===== src/rtl/jtcop_dial_pkg.sv =====
// jtcop_dial_pkg
// Shared constants and helpers for the jtcop dial/trackball/rotary bank.
//   DIAL_CNT / DIAL_ROT : per-channel mode encodings (quadrature counter / rotary)
//   CH_MAX / ROTN_MAX   : upper limits for channel count and rotary positions
//   IDX_W               : width of the rotary index register
//   rot_word(idx)       : 16-bit active-low one-hot word for a rotary position
package jtcop_dial_pkg;

    localparam logic DIAL_CNT = 1'b0;
    localparam logic DIAL_ROT = 1'b1;

    localparam int CH_MAX   = 8;
    localparam int ROTN_MAX = 16;
    localparam int IDX_W    = $clog2(ROTN_MAX);

    // Bit idx is cleared, every other bit set. Because idx never reaches
    // ROTN, bits at or above ROTN always read back as 1.
    function automatic logic [15:0] rot_word(input logic [IDX_W-1:0] idx);
        rot_word = ~(16'd1 << idx);
    endfunction

endpackage


===== src/rtl/jtcop_dial_ch.sv =====
// jtcop_dial_ch
// One dial channel: quadrature counter or rotary index, carry flag,
// mode-change detector and the 4701-style read snapshot.
// Ports:
//   clk, rst_n         : clock, synchronous active-low reset
//   inc, dec           : direction requests (both or neither = no motion)
//   mode               : 0 = counter, 1 = rotary
//   clr                : clears counter, index and carry
//   step_line          : shared line-prescaler step (counter mode)
//   step_frm           : shared frame-prescaler step (rotary mode)
//   rd_lo              : low-byte read of this channel, loads the snapshot
//   snap_nxt           : next-state snapshot value, used by the output mux
//   carry              : wrap flag, active high
module jtcop_dial_ch
    import jtcop_dial_pkg::*;
#(
    parameter int CW   = 12,
    parameter int ROTN = 12
) (
    input  logic        clk,
    input  logic        rst_n,
    input  logic        inc,
    input  logic        dec,
    input  logic        mode,
    input  logic        clr,
    input  logic        step_line,
    input  logic        step_frm,
    input  logic        rd_lo,
    output logic [15:0] snap_nxt,
    output logic        carry
);

    logic [CW-1:0]    cnt,   cnt_nxt;
    logic [IDX_W-1:0] idx,   idx_nxt;
    logic             carry_nxt;
    logic             mode_l;
    logic [15:0]      snap;
    logic [15:0]      val;
    logic             up, dn, wipe, wrap;

    always_comb begin
        up        = inc & ~dec;
        dn        = dec & ~inc;
        // A mode change behaves exactly like clr so a channel never carries
        // a stale counter into rotary mode or vice versa.
        wipe      = clr | (mode != mode_l);
        cnt_nxt   = cnt;
        idx_nxt   = idx;
        wrap      = 1'b0;
        if (wipe) begin
            cnt_nxt = '0;
            idx_nxt = '0;
        end else if (mode == DIAL_CNT && step_line) begin
            if (up) begin
                cnt_nxt = cnt + CW'(1);
                wrap    = &cnt;
            end else if (dn) begin
                cnt_nxt = cnt - CW'(1);
                wrap    = (cnt == '0);
            end
        end else if (mode == DIAL_ROT && step_frm) begin
            if (up)
                idx_nxt = (idx == IDX_W'(ROTN-1)) ? '0 : idx + IDX_W'(1);
            else if (dn)
                idx_nxt = (idx == '0) ? IDX_W'(ROTN-1) : idx - IDX_W'(1);
        end

        // Clear sources beat a wrap in the same cycle; the snapshot below
        // still sees the wrapped value.
        carry_nxt = carry | wrap;
        if (wipe || rd_lo || mode == DIAL_ROT)
            carry_nxt = 1'b0;

        val      = (mode == DIAL_ROT) ? rot_word(idx_nxt) : 16'(cnt_nxt);
        snap_nxt = rd_lo ? val : snap;
    end

    always_ff @(posedge clk) begin
        if (!rst_n) begin
            cnt    <= '0;
            idx    <= '0;
            carry  <= 1'b0;
            mode_l <= 1'b0;
            snap   <= '0;
        end else begin
            cnt    <= cnt_nxt;
            idx    <= idx_nxt;
            carry  <= carry_nxt;
            mode_l <= mode;
            snap   <= snap_nxt;
        end
    end

endmodule


===== src/rtl/jtcop_dialbank.sv =====
// jtcop_dialbank
// Bank of CH dial/trackball/rotary emulators read by the main CPU.
// Ports:
//   clk, rst_n    : clock, synchronous active-low reset
//   LVBL, LHBL    : vertical / horizontal blank, active low
//   inc, dec      : per-channel direction requests
//   mode          : per-channel mode (0 counter, 1 rotary)
//   clr           : per-channel clear pulse
//   cs            : CPU read strobe (level)
//   ch_sel        : channel index for the read
//   uln           : byte select (0 low byte + snapshot, 1 high byte)
//   dout          : registered read data
//   cfn           : per-channel carry flag, active low
//
// Read protocol: a read is the rising edge of cs. dout carries the result
// on the following clock and holds it while cs stays high; with cs low
// dout is all ones. Only a low-byte read of a valid channel has side
// effects (snapshot load, carry clear).
module jtcop_dialbank
    import jtcop_dial_pkg::*;
#(
    parameter int CH      = 2,
    parameter int CW      = 12,
    parameter int ROTN    = 12,
    parameter int LINEDIV = 4,
    parameter int FRMDIV  = 8,
    localparam int SW     = (CH > 1) ? $clog2(CH) : 1
) (
    input  logic          clk,
    input  logic          rst_n,
    input  logic          LVBL,
    input  logic          LHBL,
    input  logic [CH-1:0] inc,
    input  logic [CH-1:0] dec,
    input  logic [CH-1:0] mode,
    input  logic [CH-1:0] clr,
    input  logic          cs,
    input  logic [SW-1:0] ch_sel,
    input  logic          uln,
    output logic [15:0]   dout,
    output logic [CH-1:0] cfn
);

    localparam int LW = (LINEDIV > 1) ? $clog2(LINEDIV) : 1;
    localparam int FW = (FRMDIV  > 1) ? $clog2(FRMDIV)  : 1;

    logic          lhbl_l, lvbl_l, cs_l;
    logic [LW-1:0] line_cnt;
    logic [FW-1:0] frm_cnt;
    logic          line_tick, frm_tick, step_line, step_frm, rd_fire;
    logic [CH-1:0] rd_lo;
    logic [CH-1:0] carry;
    logic [15:0]   snap_nxt [CH];
    logic [15:0]   rd_word;

    assign line_tick = lhbl_l & ~LHBL;
    assign frm_tick  = lvbl_l & ~LVBL;
    assign step_line = line_tick && (line_cnt == LW'(LINEDIV-1));
    assign step_frm  = frm_tick  && (frm_cnt  == FW'(FRMDIV-1));
    assign rd_fire   = cs & ~cs_l;
    assign cfn       = ~carry;

    genvar i;
    generate
        for (i = 0; i < CH; i++) begin : g_ch
            assign rd_lo[i] = rd_fire & ~uln & (ch_sel == SW'(i));

            jtcop_dial_ch #(
                .CW   (CW),
                .ROTN (ROTN)
            ) u_ch (
                .clk       (clk),
                .rst_n     (rst_n),
                .inc       (inc[i]),
                .dec       (dec[i]),
                .mode      (mode[i]),
                .clr       (clr[i]),
                .step_line (step_line),
                .step_frm  (step_frm),
                .rd_lo     (rd_lo[i]),
                .snap_nxt  (snap_nxt[i]),
                .carry     (carry[i])
            );
        end
    endgenerate

    // Indices with no matching channel fall through to all ones.
    always_comb begin
        rd_word = 16'hFFFF;
        for (int c = 0; c < CH; c++) begin
            if (ch_sel == SW'(c)) begin
                if (mode[c] == DIAL_ROT)
                    rd_word = snap_nxt[c];
                else
                    rd_word = {8'hFF, uln ? snap_nxt[c][15:8] : snap_nxt[c][7:0]};
            end
        end
    end

    always_ff @(posedge clk) begin
        if (!rst_n) begin
            lhbl_l   <= 1'b0;
            lvbl_l   <= 1'b0;
            cs_l     <= 1'b0;
            line_cnt <= '0;
            frm_cnt  <= '0;
            dout     <= 16'hFFFF;
        end else begin
            lhbl_l <= LHBL;
            lvbl_l <= LVBL;
            cs_l   <= cs;
            if (line_tick)
                line_cnt <= step_line ? '0 : line_cnt + LW'(1);
            if (frm_tick)
                frm_cnt <= step_frm ? '0 : frm_cnt + FW'(1);
            if (!cs)
                dout <= 16'hFFFF;
            else if (rd_fire)
                dout <= rd_word;
        end
    end

endmodule


===== config.mk =====
export PLATFORM = asap7
export DESIGN_NAME = jtcop_dialbank
export DESIGN_NICKNAME = d
export VERILOG_FILES = /design/src/rtl/jtcop_dial_pkg.sv /design/src/rtl/jtcop_dial_ch.sv /design/src/rtl/jtcop_dialbank.sv
export SDC_FILE = /design/constraint.sdc
export NUM_CORES = 1
export LEC_CHECK = 0
export ABC_AREA = 1
export BUFFER_PORTS_ARGS = -buffer_cell BUFx2_ASAP7_75t_R
export CAP_MARGIN = 20
export CORE_MARGIN = 0.5
export CORE_UTILIZATION = 40
export CORNER = BC
export CTS_BUF_LIST = BUFx8_ASAP7_75t_R
export DETAILED_ROUTE_END_ITERATION = 7
export GPL_TIMING_DRIVEN = 0
export SETUP_SLACK_MARGIN = 5.0
export SYNTH_ARGS = -nofsm -noshare
export SYNTH_HDL_FRONTEND = slang
export SYNTH_SLANG_ARGS = --single-unit

===== constraint.sdc =====
# times in ps, capacitances in fF
create_clock -name clk -period 660 [get_ports clk]
set_input_delay 0 -clock clk [delete_from_list [all_inputs] [get_ports clk]]
set_output_delay 0 -clock clk [all_outputs]
set_load 5 [all_outputs]

==> flow_metrics.env, run 1 <==
export IMPL_fin_util_pct=44.1
export IMPL_hold_viol_final=0
export IMPL_cts_root_buf="BUFx8"
export IMPL_dp_hpwl_um=1600
export IMPL_dp_cells=1009
export IMPL_r2r_start="frm_cnt[2]"
export IMPL_synth_area_um2=99.4
export IMPL_max_slew_margin_rel_pct=78.4
export IMPL_grt_max_degree=20
export IMPL_hold_class="in2reg"
export IMPL_arrival_ps=311
export IMPL_syn_instance_count=863
export IMPL_ys_seq_elements=92
export IMPL_p_int_w=0.000319
export IMPL_layoutNonFillerInstCount=1035
export IMPL_drt_initial_drc_count=79
export IMPL_diodes=0
export IMPL_regToRegSetupSlack_ps=385
export IMPL_vdd_drop_max_mv=1.92
export IMPL_die_w_um=16.8
export IMPL_io_pins=33
export IMPL_rr_endpoint="dout[3]"
export IMPL_die_h_um=16.8
export IMPL_clk_latency_ps=45
export IMPL_finalCritPeriodShare_pct=41.7
export IMPL_clockPowerShare_pct=36.1
export IMPL_core_um2=246
export IMPL_pwr_share_comb_pct=17.6
export IMPL_whs_path_depth=3
export IMPL_min_from="mode[1]"
export IMPL_cp_start_kind="register"
export IMPL_clock_sinks=92
export IMPL_die_area_um2=281
export IMPL_setup_worst_path_end_class="register"
export IMPL_synth_net_count=878
export IMPL_critPathMaxFanout=7
export IMPL_power_share_switching_pct=32.4
export IMPL_area_growth_pct=9.23
export IMPL_netlist_top_cells_area="DFFHQNx1 27%, NOR2x1 12%, OAI21x1 11%"
export IMPL_drt_m2_wl_um=946
export IMPL_ys_warn_count=1
export IMPL_routed_wl_um=2020
export IMPL_synth_common_cells="132 x NOR2x1, 96 x NAND2x1, 96 x OAI21x1"
export IMPL_ys_flop_type="DFFHQNx1"
export IMPL_initial_core_util_pct=40.4
export IMPL_clkTransAtPathRegs_ps=16
export IMPL_synth_seq_area_share_pct=27.0
export IMPL_rsz0062_at_grt="false"
export IMPL_rows=58
export IMPL_grt_use_total_pct=8.90
export IMPL_pwr_share_seq_pct=46.3
export IMPL_finalSetupViolations=0
export IMPL_detail_route_wl_per_cell_um=1.95
export IMPL_drcViolationCount=0
export IMPL_reg2regPathDepth=13
export IMPL_slew_viol_final=0
export IMPL_synth_most_common_cell="NOR2x1"
export IMPL_place_port_buffers=30
export IMPL_critPathKind="reg2reg"
export IMPL_skew_ps=5.41
export IMPL_vias_per_cell=6.80
export IMPL_gr_total_overflow=0
export IMPL_finalSetupTns_ps=0
export IMPL_cts_buffers=9
export IMPL_p_per_area_nw_per_um2=4340
export IMPL_grt_pass1_vias=6348
export IMPL_synth_top_area_share_pct=27.0
export IMPL_tightest_slew_ps=69.2
export IMPL_htree_levels=3
export IMPL_syn_area_per_cell_um2=0.115
export IMPL_grt_pass1_wl_um=3190
export IMPL_async_flop_share_pct=0
export IMPL_status="finished, final reports clean"
export IMPL_wl_m4_um=108
export IMPL_place_congestion=0.572
export IMPL_ant_nets=0
export IMPL_fin_crit_ps=275
export IMPL_synth_cell_types=31
export IMPL_hold_path_end="g_ch[1].u_ch.mode_l"
export IMPL_cp_required_ps=696
export IMPL_postCtsSetupBuffers=0
export IMPL_synth_top_cell_by_area="DFFHQNx1"
export IMPL_drtPass1Iterations=3
export IMPL_vias=7038
export IMPL_clk_path_buf_depth=2
export IMPL_fmax_mhz=3630
export IMPL_drv_cap=0
export IMPL_m3WireLength_um=937
export IMPL_p_leak_nw=67.0
export IMPL_final_nets=929
export IMPL_power_switching_w=0.000153
export IMPL_cts_tree="built"
export IMPL_final_layout_size_suffix_gt1_share_pct=24.6
==> cell families (layout without fill, tap and decap cells) <==
family / count (synthesis) / in the layout / synth area share (%)
AO/OA/AOI/OAI: 255 / 255 / 28.5
buffers and inverters: 143 / 199 / 8.05
AND/OR/NAND/NOR: 371 / 371 / 36.2
flip-flops: 92 / 92 / 27.0
XOR/XNOR: 2 / 2 / 0.323
==> critical path, cell delays in order, from the launching register on <==
cell and delay, ps:
DFFHQNx1 44, NOR3x1 30, NAND3x2 30, INVx2 15
OA21x2 21, NAND2x2 19, NOR2x1 18, INVx2 14
OAI21x1 10, OAI21x1 19, NOR2x1 11, NOR2x1 10
OAI21x1 10, NAND2x1 9
==> layer usage <==
metal,GRT usage [%],share of wire [%]
M7,0,0
M6,0,0
M5,1.60,1.1
M4,1.10,5.4
M3,17.0,47
M2,23.7,47
==> what timing repair did <==
item,4_1_cts,5_1_grt
endpoints found under the hold margin,18,0
hold buffers,10,0
gates resized for setup,0,0
==> area by class of cell <==
cell class | count | area, µm²
Clock inverter | 7 | 1.30
Timing Repair Buffer | 40 | 2.92
Sequential cell | 92 | 26.8
Buffer | 41 | 3.31
Tap cell | 116 | 3.38
Multi-Input combinational cell | 628 | 64.5
Inverter | 102 | 4.69
Clock buffer | 9 | 1.57
Fill cell | 1322 | 138
==> power by group through the flow <==
| stage | clock network (W) | registers, W | logic (W) |
|---|---|---|---|
| 2_1_floorplan | 0 | 0.000226 | 0.0000684 |
| 3_3_place_gp | 0 | 0.000226 | 0.0000819 |
| 3_5_place_dp | 0 | 0.000226 | 0.0000818 |
| 4_1_cts | 0.000173 | 0.000219 | 0.0000834 |
| 5_1_grt | 0.000179 | 0.000219 | 0.0000867 |
| 6_report | 0.000170 | 0.000218 | 0.0000829 |
==> layout by cell type, fill, tap and decap left out, drive strengths merged, types with 6 or more instances in the layout <==
cell type	instances
AND2	52
AO21	45
OAI21	96
AND3	22
NOR2	135
OR2	14
OR4	7
INV	107
NAND3	27
DFFHQN	92
OA21	31
NOR3	6
AOI21	68
BUF	90
NAND2	100
==> per-stage QoR <==
step           cell area (µm²)  hold slack, ps  power, W  setup WS, ps
4_1_cts                    109          0.0491  0.000475           386
3_5_place_dp               105            16.6  0.000308           382
5_1_grt                    109           0.528  0.000485           373
6_report                   109            1.55  0.000471           385
3_3_place_gp               105            16.7  0.000308           382
2_1_floorplan             99.4            2.95  0.000294           406
==> registers in the layout, indices dropped and copies added, names as in the netlist <==
register and cells:
g_ch.u_ch.idx 8, lhbl_l 1, line_cnt 2, lvbl_l 1, g_ch.u_ch.carry 2, g_ch.u_ch.snap 32
cs_l 1, frm_cnt 3, g_ch.u_ch.mode_l 2, dout 16, g_ch.u_ch.cnt 24
==> how the worst max path moves through the flow <==
stage / from / end / slack (ps) / depth (start not counted)
2_1_floorplan: g_ch[0].u_ch.idx[0] / dout[1] / 406 / 14
3_3_place_gp: frm_cnt[2] / dout[3] / 382 / 13
3_5_place_dp: frm_cnt[2] / dout[3] / 382 / 13
4_1_cts: g_ch[0].u_ch.idx[0] / dout[13] / 386 / 11
5_1_grt: frm_cnt[2] / dout[3] / 373 / 13
6_report: frm_cnt[2] / dout[3] / 385 / 13
(Power assumes the default switching activity.)
==> run 2, diff against run 1 <==
- ABC_AREA: 1 -> 0
- clock period: 660 -> 240 ps (I/O delays scaled with it)
==> flow_metrics.env, run 2 <==
export IMPL_clk_path_buf_depth=2
export IMPL_critPathKind="reg2reg"
export IMPL_critPathMaxFanout=6
export IMPL_finalCritPeriodShare_pct=117
export IMPL_reg2regPathDepth=9
export IMPL_fmax_mhz=3550
export IMPL_path_delay_family="simple AND/OR/NAND/NOR gates"
export IMPL_synth_cell_types=45
export IMPL_r2r_start="lvbl_l"
export IMPL_status="complete, but fails checks"
export IMPL_drtPass1Iterations=6
export IMPL_cts_root_buf="BUFx8"
export IMPL_grt_use_total_pct=10.6
export IMPL_max_slew_margin_rel_pct=78.6
export IMPL_die_area_um2=254
export IMPL_layoutNonFillerInstCount=938
export IMPL_vias=7204
export IMPL_drv_cap=0
export IMPL_synth_top_area_share_pct=30.0
export IMPL_largest_register="g_ch.u_ch.snap"
export IMPL_p_per_area_nw_per_um2=12400
export IMPL_rsz0062_at_grt="true"
export IMPL_synth_top_cell_by_area="DFFHQNx1"
export IMPL_routed_wl_um=2180
export IMPL_gr_total_overflow=0
export IMPL_final_layout_size_suffix_gt1_share_pct=41.5
export IMPL_regToRegSetupSlack_ps=-42
export IMPL_cts_tree="built"
export IMPL_vias_per_cell=7.68
export IMPL_hold_viol_final=0
export IMPL_layout_commonest_cell="DFFHQNx1"
export IMPL_io_pins=33
export IMPL_finalSetupViolations=41
export IMPL_post_dp_cell_area_um2=95.2
export IMPL_finalHoldWorstSlack_ps=3.50
export IMPL_ys_warn_count=1
export IMPL_grt_max_degree=17
export IMPL_arrival_ps=315
export IMPL_final_cell_area_um2=103
export IMPL_synth_common_cells="92 x DFFHQNx1, 72 x AND3x1, 58 x INVx1"
export IMPL_dp_hpwl_um=1620
export IMPL_worst_slack_ps=-41.7
export IMPL_dp_cells=871
export IMPL_syn_area_per_cell_um2=0.122
export IMPL_final_nets=838
export IMPL_syn_instance_count=731
export IMPL_whs_path_depth=4
export IMPL_clk_latency_ps=43
export IMPL_place_congestion=0.634
export IMPL_cp_required_ps=273
export IMPL_synth_most_common_cell="DFFHQNx1"
export IMPL_htree_levels=3
export IMPL_synth_net_count=746
export IMPL_synth_seq_area_share_pct=30.0
export IMPL_die_h_um=15.9
export IMPL_skew_ps=3.37
export IMPL_hold_class="in2reg"
export IMPL_detail_route_wl_per_cell_um=2.33
export IMPL_grt_pass1_wl_um=3350
export IMPL_netlist_top_cells_area="DFFHQNx1 30%, AND3x1 7.1%, AND2x2 5.0%"
export IMPL_power_w=0.00128
export IMPL_vdd_drop_max_mv=3.65
export IMPL_slew_viol_final=0
export IMPL_worst_path_buf_inv=0
export IMPL_core_um2=221
export IMPL_layout_common_cells="90 x DFFHQNx1, 88 x BUFx2, 71 x AND3x1"
export IMPL_ys_seq_elements=92
export IMPL_ys_flop_type="DFFHQNx1"
export IMPL_async_flop_share_pct=0
export IMPL_synth_area_um2=89.3
export IMPL_drt_initial_drc_count=201
export IMPL_rows=55
export IMPL_tightest_slew_ps=68.5
export IMPL_drcViolationCount=0
export IMPL_path_cells="OR5x2 -> OR2x6 -> AO211x2 -> AO221x2 -> AND4x2 -> AND2x4 -> OR5x1 -> OA211x2 -> OAI21x1"
export IMPL_largest_reg_flops=32
export IMPL_clock_sinks=92
export IMPL_fin_crit_ps=282
export IMPL_rr_endpoint="dout[4]"
export IMPL_violations="setup timing"
export IMPL_min_from="ch_sel"
export IMPL_initial_core_util_pct=40.4
export IMPL_hold_path_end="dout[5]"
export IMPL_p_leak_nw=70.3
export IMPL_ant_nets=0
export IMPL_pre_cts_slack_ps=-53.1
export IMPL_grt_pass1_vias=6500
export IMPL_cp_start_kind="register"
export IMPL_cp_slowest_stage_delay_ps=55
export IMPL_top_regs="g_ch.u_ch.snap x32, g_ch.u_ch.cnt x24, dout x16"
export IMPL_worst_path_max_delay_cell="OR5x2"
export IMPL_area_growth_pct=14.9
export IMPL_die_w_um=15.9
export IMPL_setup_worst_path_end_class="register"
export IMPL_cts_buffers=9
export IMPL_clkTransAtPathRegs_ps=17
export IMPL_place_port_buffers=30
export IMPL_diodes=0
[run 2: cell type report]
cell class | instances | area [µm²]
plain buffers | 48 | 3.56
clock buffers | 10 | 1.75
clock inverters | 6 | 0.583
fillers | 1160 | 119
inverters | 59 | 2.61
multi-input cells | 532 | 57.2
flip-flops and latches | 92 | 26.9
well taps | 110 | 3.21
repair buffers | 81 | 6.91
[run 2: kinds of logic (layout without fill, tap and decap cells)]
family	Yosys count	after routing	synth area share, %
AO/OA/AOI/OAI	197	197	26.1
XOR/XNOR	28	28	5.03
buffers and inverters	107	204	6.87
flip-flops	92	92	30.0
AND/OR/NAND/NOR	307	307	32.0
[run 2: metrics by stage]
stage | setup TNS, ps | utilization, %
floorplan | -307 | -
global placement | -872 | 43.0
detailed placement | -975 | 43.0
CTS | -738 | 46.1
global route | -1051 | 46.4
finish | -734 | 46.4
[run 2: worst max path at each step]
stage / start / to / depth (start not counted)
5_1_grt: lvbl_l / dout[4] / 9
6_report: lvbl_l / dout[4] / 9
4_1_cts: frm_cnt[2] / dout[4] / 9
3_3_place_gp: lvbl_l / dout[4] / 9
2_1_floorplan: lvbl_l / dout[4] / 9
3_5_place_dp: lvbl_l / dout[4] / 9
[run 2: timing repair]
item / 4_1_cts / 5_1_grt
cloned: 0 / 0
endpoints found under the setup margin: 46 / 47
setup buffers: 31 / 6
endpoints found under the hold margin: 17 / 0
pin swaps: 38 / 23
gates resized for setup: 14 / 4
hold buffers: 14 / 0
[run 2: per-layer routing]
layer	wire length, µm	GRT usage [%]	part of all wire, %
M2	871	25.2	40
M3	1090	21.7	50
M4	161	1.69	7.4
M5	56	2.78	2.6
M6	0	0	0
M7	0	0	0
[run 2: report_power, final]
group	internal (W)	switching (W)	total, W
Clock	0.000207	0.000237	0.000444
Combinational	0.0000968	0.000131	0.000228
Sequential	0.000596	0.00000915	0.000605
Total	0.000900	0.000377	0.00128
[run 2: worst register-to-register path: cells and delay by family, from the launching register on]
family           cells  stage delay [ps]
AND/OR/NAND/NOR      5              148
AO/OA/AOI/OAI        4               85
flip-flops           1               39
==> run 3, diff against run 2 <==
- HOLD_SLACK_MARGIN: default -> 5.0
==> flow_metrics.env, run 3 (synthesized netlist as in run 2, its figures left out) <==
export IMPL_max_slew_margin_rel_pct=78.7
export IMPL_clkTransAtPathRegs_ps=17
export IMPL_finalSetupViolations=41
export IMPL_drt_initial_drc_count=155
export IMPL_p_per_area_nw_per_um2=12400
export IMPL_worst_slack_ps=-42.5
export IMPL_grt_max_degree=17
export IMPL_clock_sinks=92
export IMPL_die_area_um2=254
export IMPL_core_um2=221
export IMPL_top_regs="g_ch.u_ch.snap x32, g_ch.u_ch.cnt x24, dout x16"
export IMPL_cp_slowest_stage_delay_ps=54
export IMPL_cp_start_kind="register"
export IMPL_drv_cap=0
export IMPL_rsz0062_at_grt="true"
export IMPL_cts_buffers=9
export IMPL_cts_tree="built"
export IMPL_wl_m4_um=164
export IMPL_hold_viol_final=0
export IMPL_critPathLaunch="frm_cnt[0]"
export IMPL_finalHoldWorstSlack_ps=7.07
export IMPL_detail_route_wl_per_cell_um=2.32
export IMPL_power_w=0.00128
export IMPL_skew_ps=3.70
export IMPL_tightest_slew_ps=68.3
export IMPL_rr_endpoint="dout[4]"
export IMPL_multi_input_area_um2=57.2
export IMPL_hold_class="in2reg"
export IMPL_grt_use_total_pct=10.7
export IMPL_path_cells="OR5x2 -> OR2x6 -> AO211x2 -> AO221x2 -> AND4x2 -> AND2x4 -> OR5x1 -> OA211x2 -> OAI21x1"
export IMPL_clk_latency_ps=43
export IMPL_regToRegSetupSlack_ps=-42
export IMPL_status="complete, but fails checks"
export IMPL_grt_pass1_wl_um=3370
export IMPL_fmax_mhz=3540
export IMPL_final_nets=842
export IMPL_dp_hpwl_um=1620
export IMPL_grt_pass1_vias=6541
export IMPL_clk_path_buf_depth=2
export IMPL_place_port_buffers=30
export IMPL_largest_reg_flops=32
export IMPL_largest_register="g_ch.u_ch.snap"
export IMPL_reg2regPathDepth=9
export IMPL_critPathMaxFanout=6
export IMPL_fill_cells=1163
export IMPL_layout_common_cells="93 x BUFx2, 90 x DFFHQNx1, 71 x AND3x1"
export IMPL_gr_total_overflow=0
export IMPL_layout_commonest_cell="BUFx2"
export IMPL_vias_per_cell=7.69
export IMPL_p_leak_nw=70.5
export IMPL_die_w_um=15.9
export IMPL_routed_wl_um=2190
export IMPL_final_layout_size_suffix_gt1_share_pct=41.8
export IMPL_die_h_um=15.9
export IMPL_ant_nets=0
export IMPL_setup_worst_path_end_class="register"
export IMPL_crit_end="dout[4]"
export IMPL_violations="setup timing"
export IMPL_area_growth_pct=15.2
export IMPL_seqCellArea_um2=26.9
export IMPL_io_pins=33
export IMPL_critPathKind="reg2reg"
export IMPL_worst_path_max_delay_cell="OR5x2"
export IMPL_initial_core_util_pct=40.4
export IMPL_diodes=0
export IMPL_slew_viol_final=0
export IMPL_m3WireLength_um=1090
export IMPL_place_congestion=0.634
export IMPL_arrival_ps=316
export IMPL_r2r_start="frm_cnt[0]"
export IMPL_drt_m2_wl_um=872
export IMPL_vias=7243
export IMPL_fin_crit_ps=282
export IMPL_drtPass1Iterations=3
export IMPL_htree_levels=3
export IMPL_drcViolationCount=0
export IMPL_cts_root_buf="BUFx8"
export IMPL_cp_required_ps=273
export IMPL_finalCritPeriodShare_pct=118
export IMPL_vdd_drop_max_mv=3.64
export IMPL_rows=55
run 3: cell type report:
type,count,share of cell area [%]
well taps,110,3.12
clock inverters,6,0.567
inverters,59,2.54
flip-flops and latches,92,26.1
plain buffers,48,3.46
repair buffers,85,6.98
multi-input cells,532,55.5
clock buffers,10,1.70
run 3: routing by layer:
layer / share of wire (%) / vias to the layer above / global-route usage [%]
M1: - / 2797 / -
M2: 40 / 3978 / 25.4
M3: 50 / 421 / 21.7
M4: 7.5 / 47 / 1.71
M5: 2.6 / 0 / 2.85
M6: 0 / 0 / 0
M7: 0 / - / 0
run 3: how the worst min path moves through the flow:
stage               cells past startpoint                   to  slack, ps   start
floorplan                               1               lhbl_l          3    LHBL
global placement                        2               lvbl_l         20    LVBL
detailed placement                      2               lvbl_l         21    LVBL
CTS                                     5  g_ch[1].u_ch.cnt[6]          6  clr[1]
global route                            5  g_ch[1].u_ch.cnt[6]          7  clr[1]
finish                                  5  g_ch[1].u_ch.cnt[6]          7  clr[1]
run 3: report_power, final:
group          internal, W  leakage [nW]  switching [W]
Sequential        0.000596          14.7     0.00000910
Clock             0.000207          1.98       0.000236
Combinational    0.0000975          53.8       0.000131
run 3: what timing repair did:
action | in CTS | in global routing
setup buffers | 31 | 5
gates resized for setup | 14 | 4
setup endpoints to repair | 46 | 47
pin swaps | 38 | 23
endpoints found under the hold margin | 35 | 0
hold buffers | 19 | 0
run 3: stage by stage:
stage | util, % | TNS [ps] | area [µm²] | worst slack (ps) | instances
floorplan | - | -307 | 89.8 | -37.2 | 731
global placement | 43.0 | -872 | 95.2 | -51.6 | 871
detailed placement | 43.0 | -975 | 95.2 | -53.1 | 871
CTS | 46.3 | -738 | 102 | -41.6 | 937
global route | 46.5 | -1019 | 103 | -46.8 | 942
finish | 46.5 | -789 | 103 | -42.5 | 942
run 3: worst max-delay path: cells and delay by family, from the launching register on:
kind,cells,cell delay [ps]
flip-flops,1,40
AO/OA/AOI/OAI,4,85
AND/OR/NAND/NOR,5,143
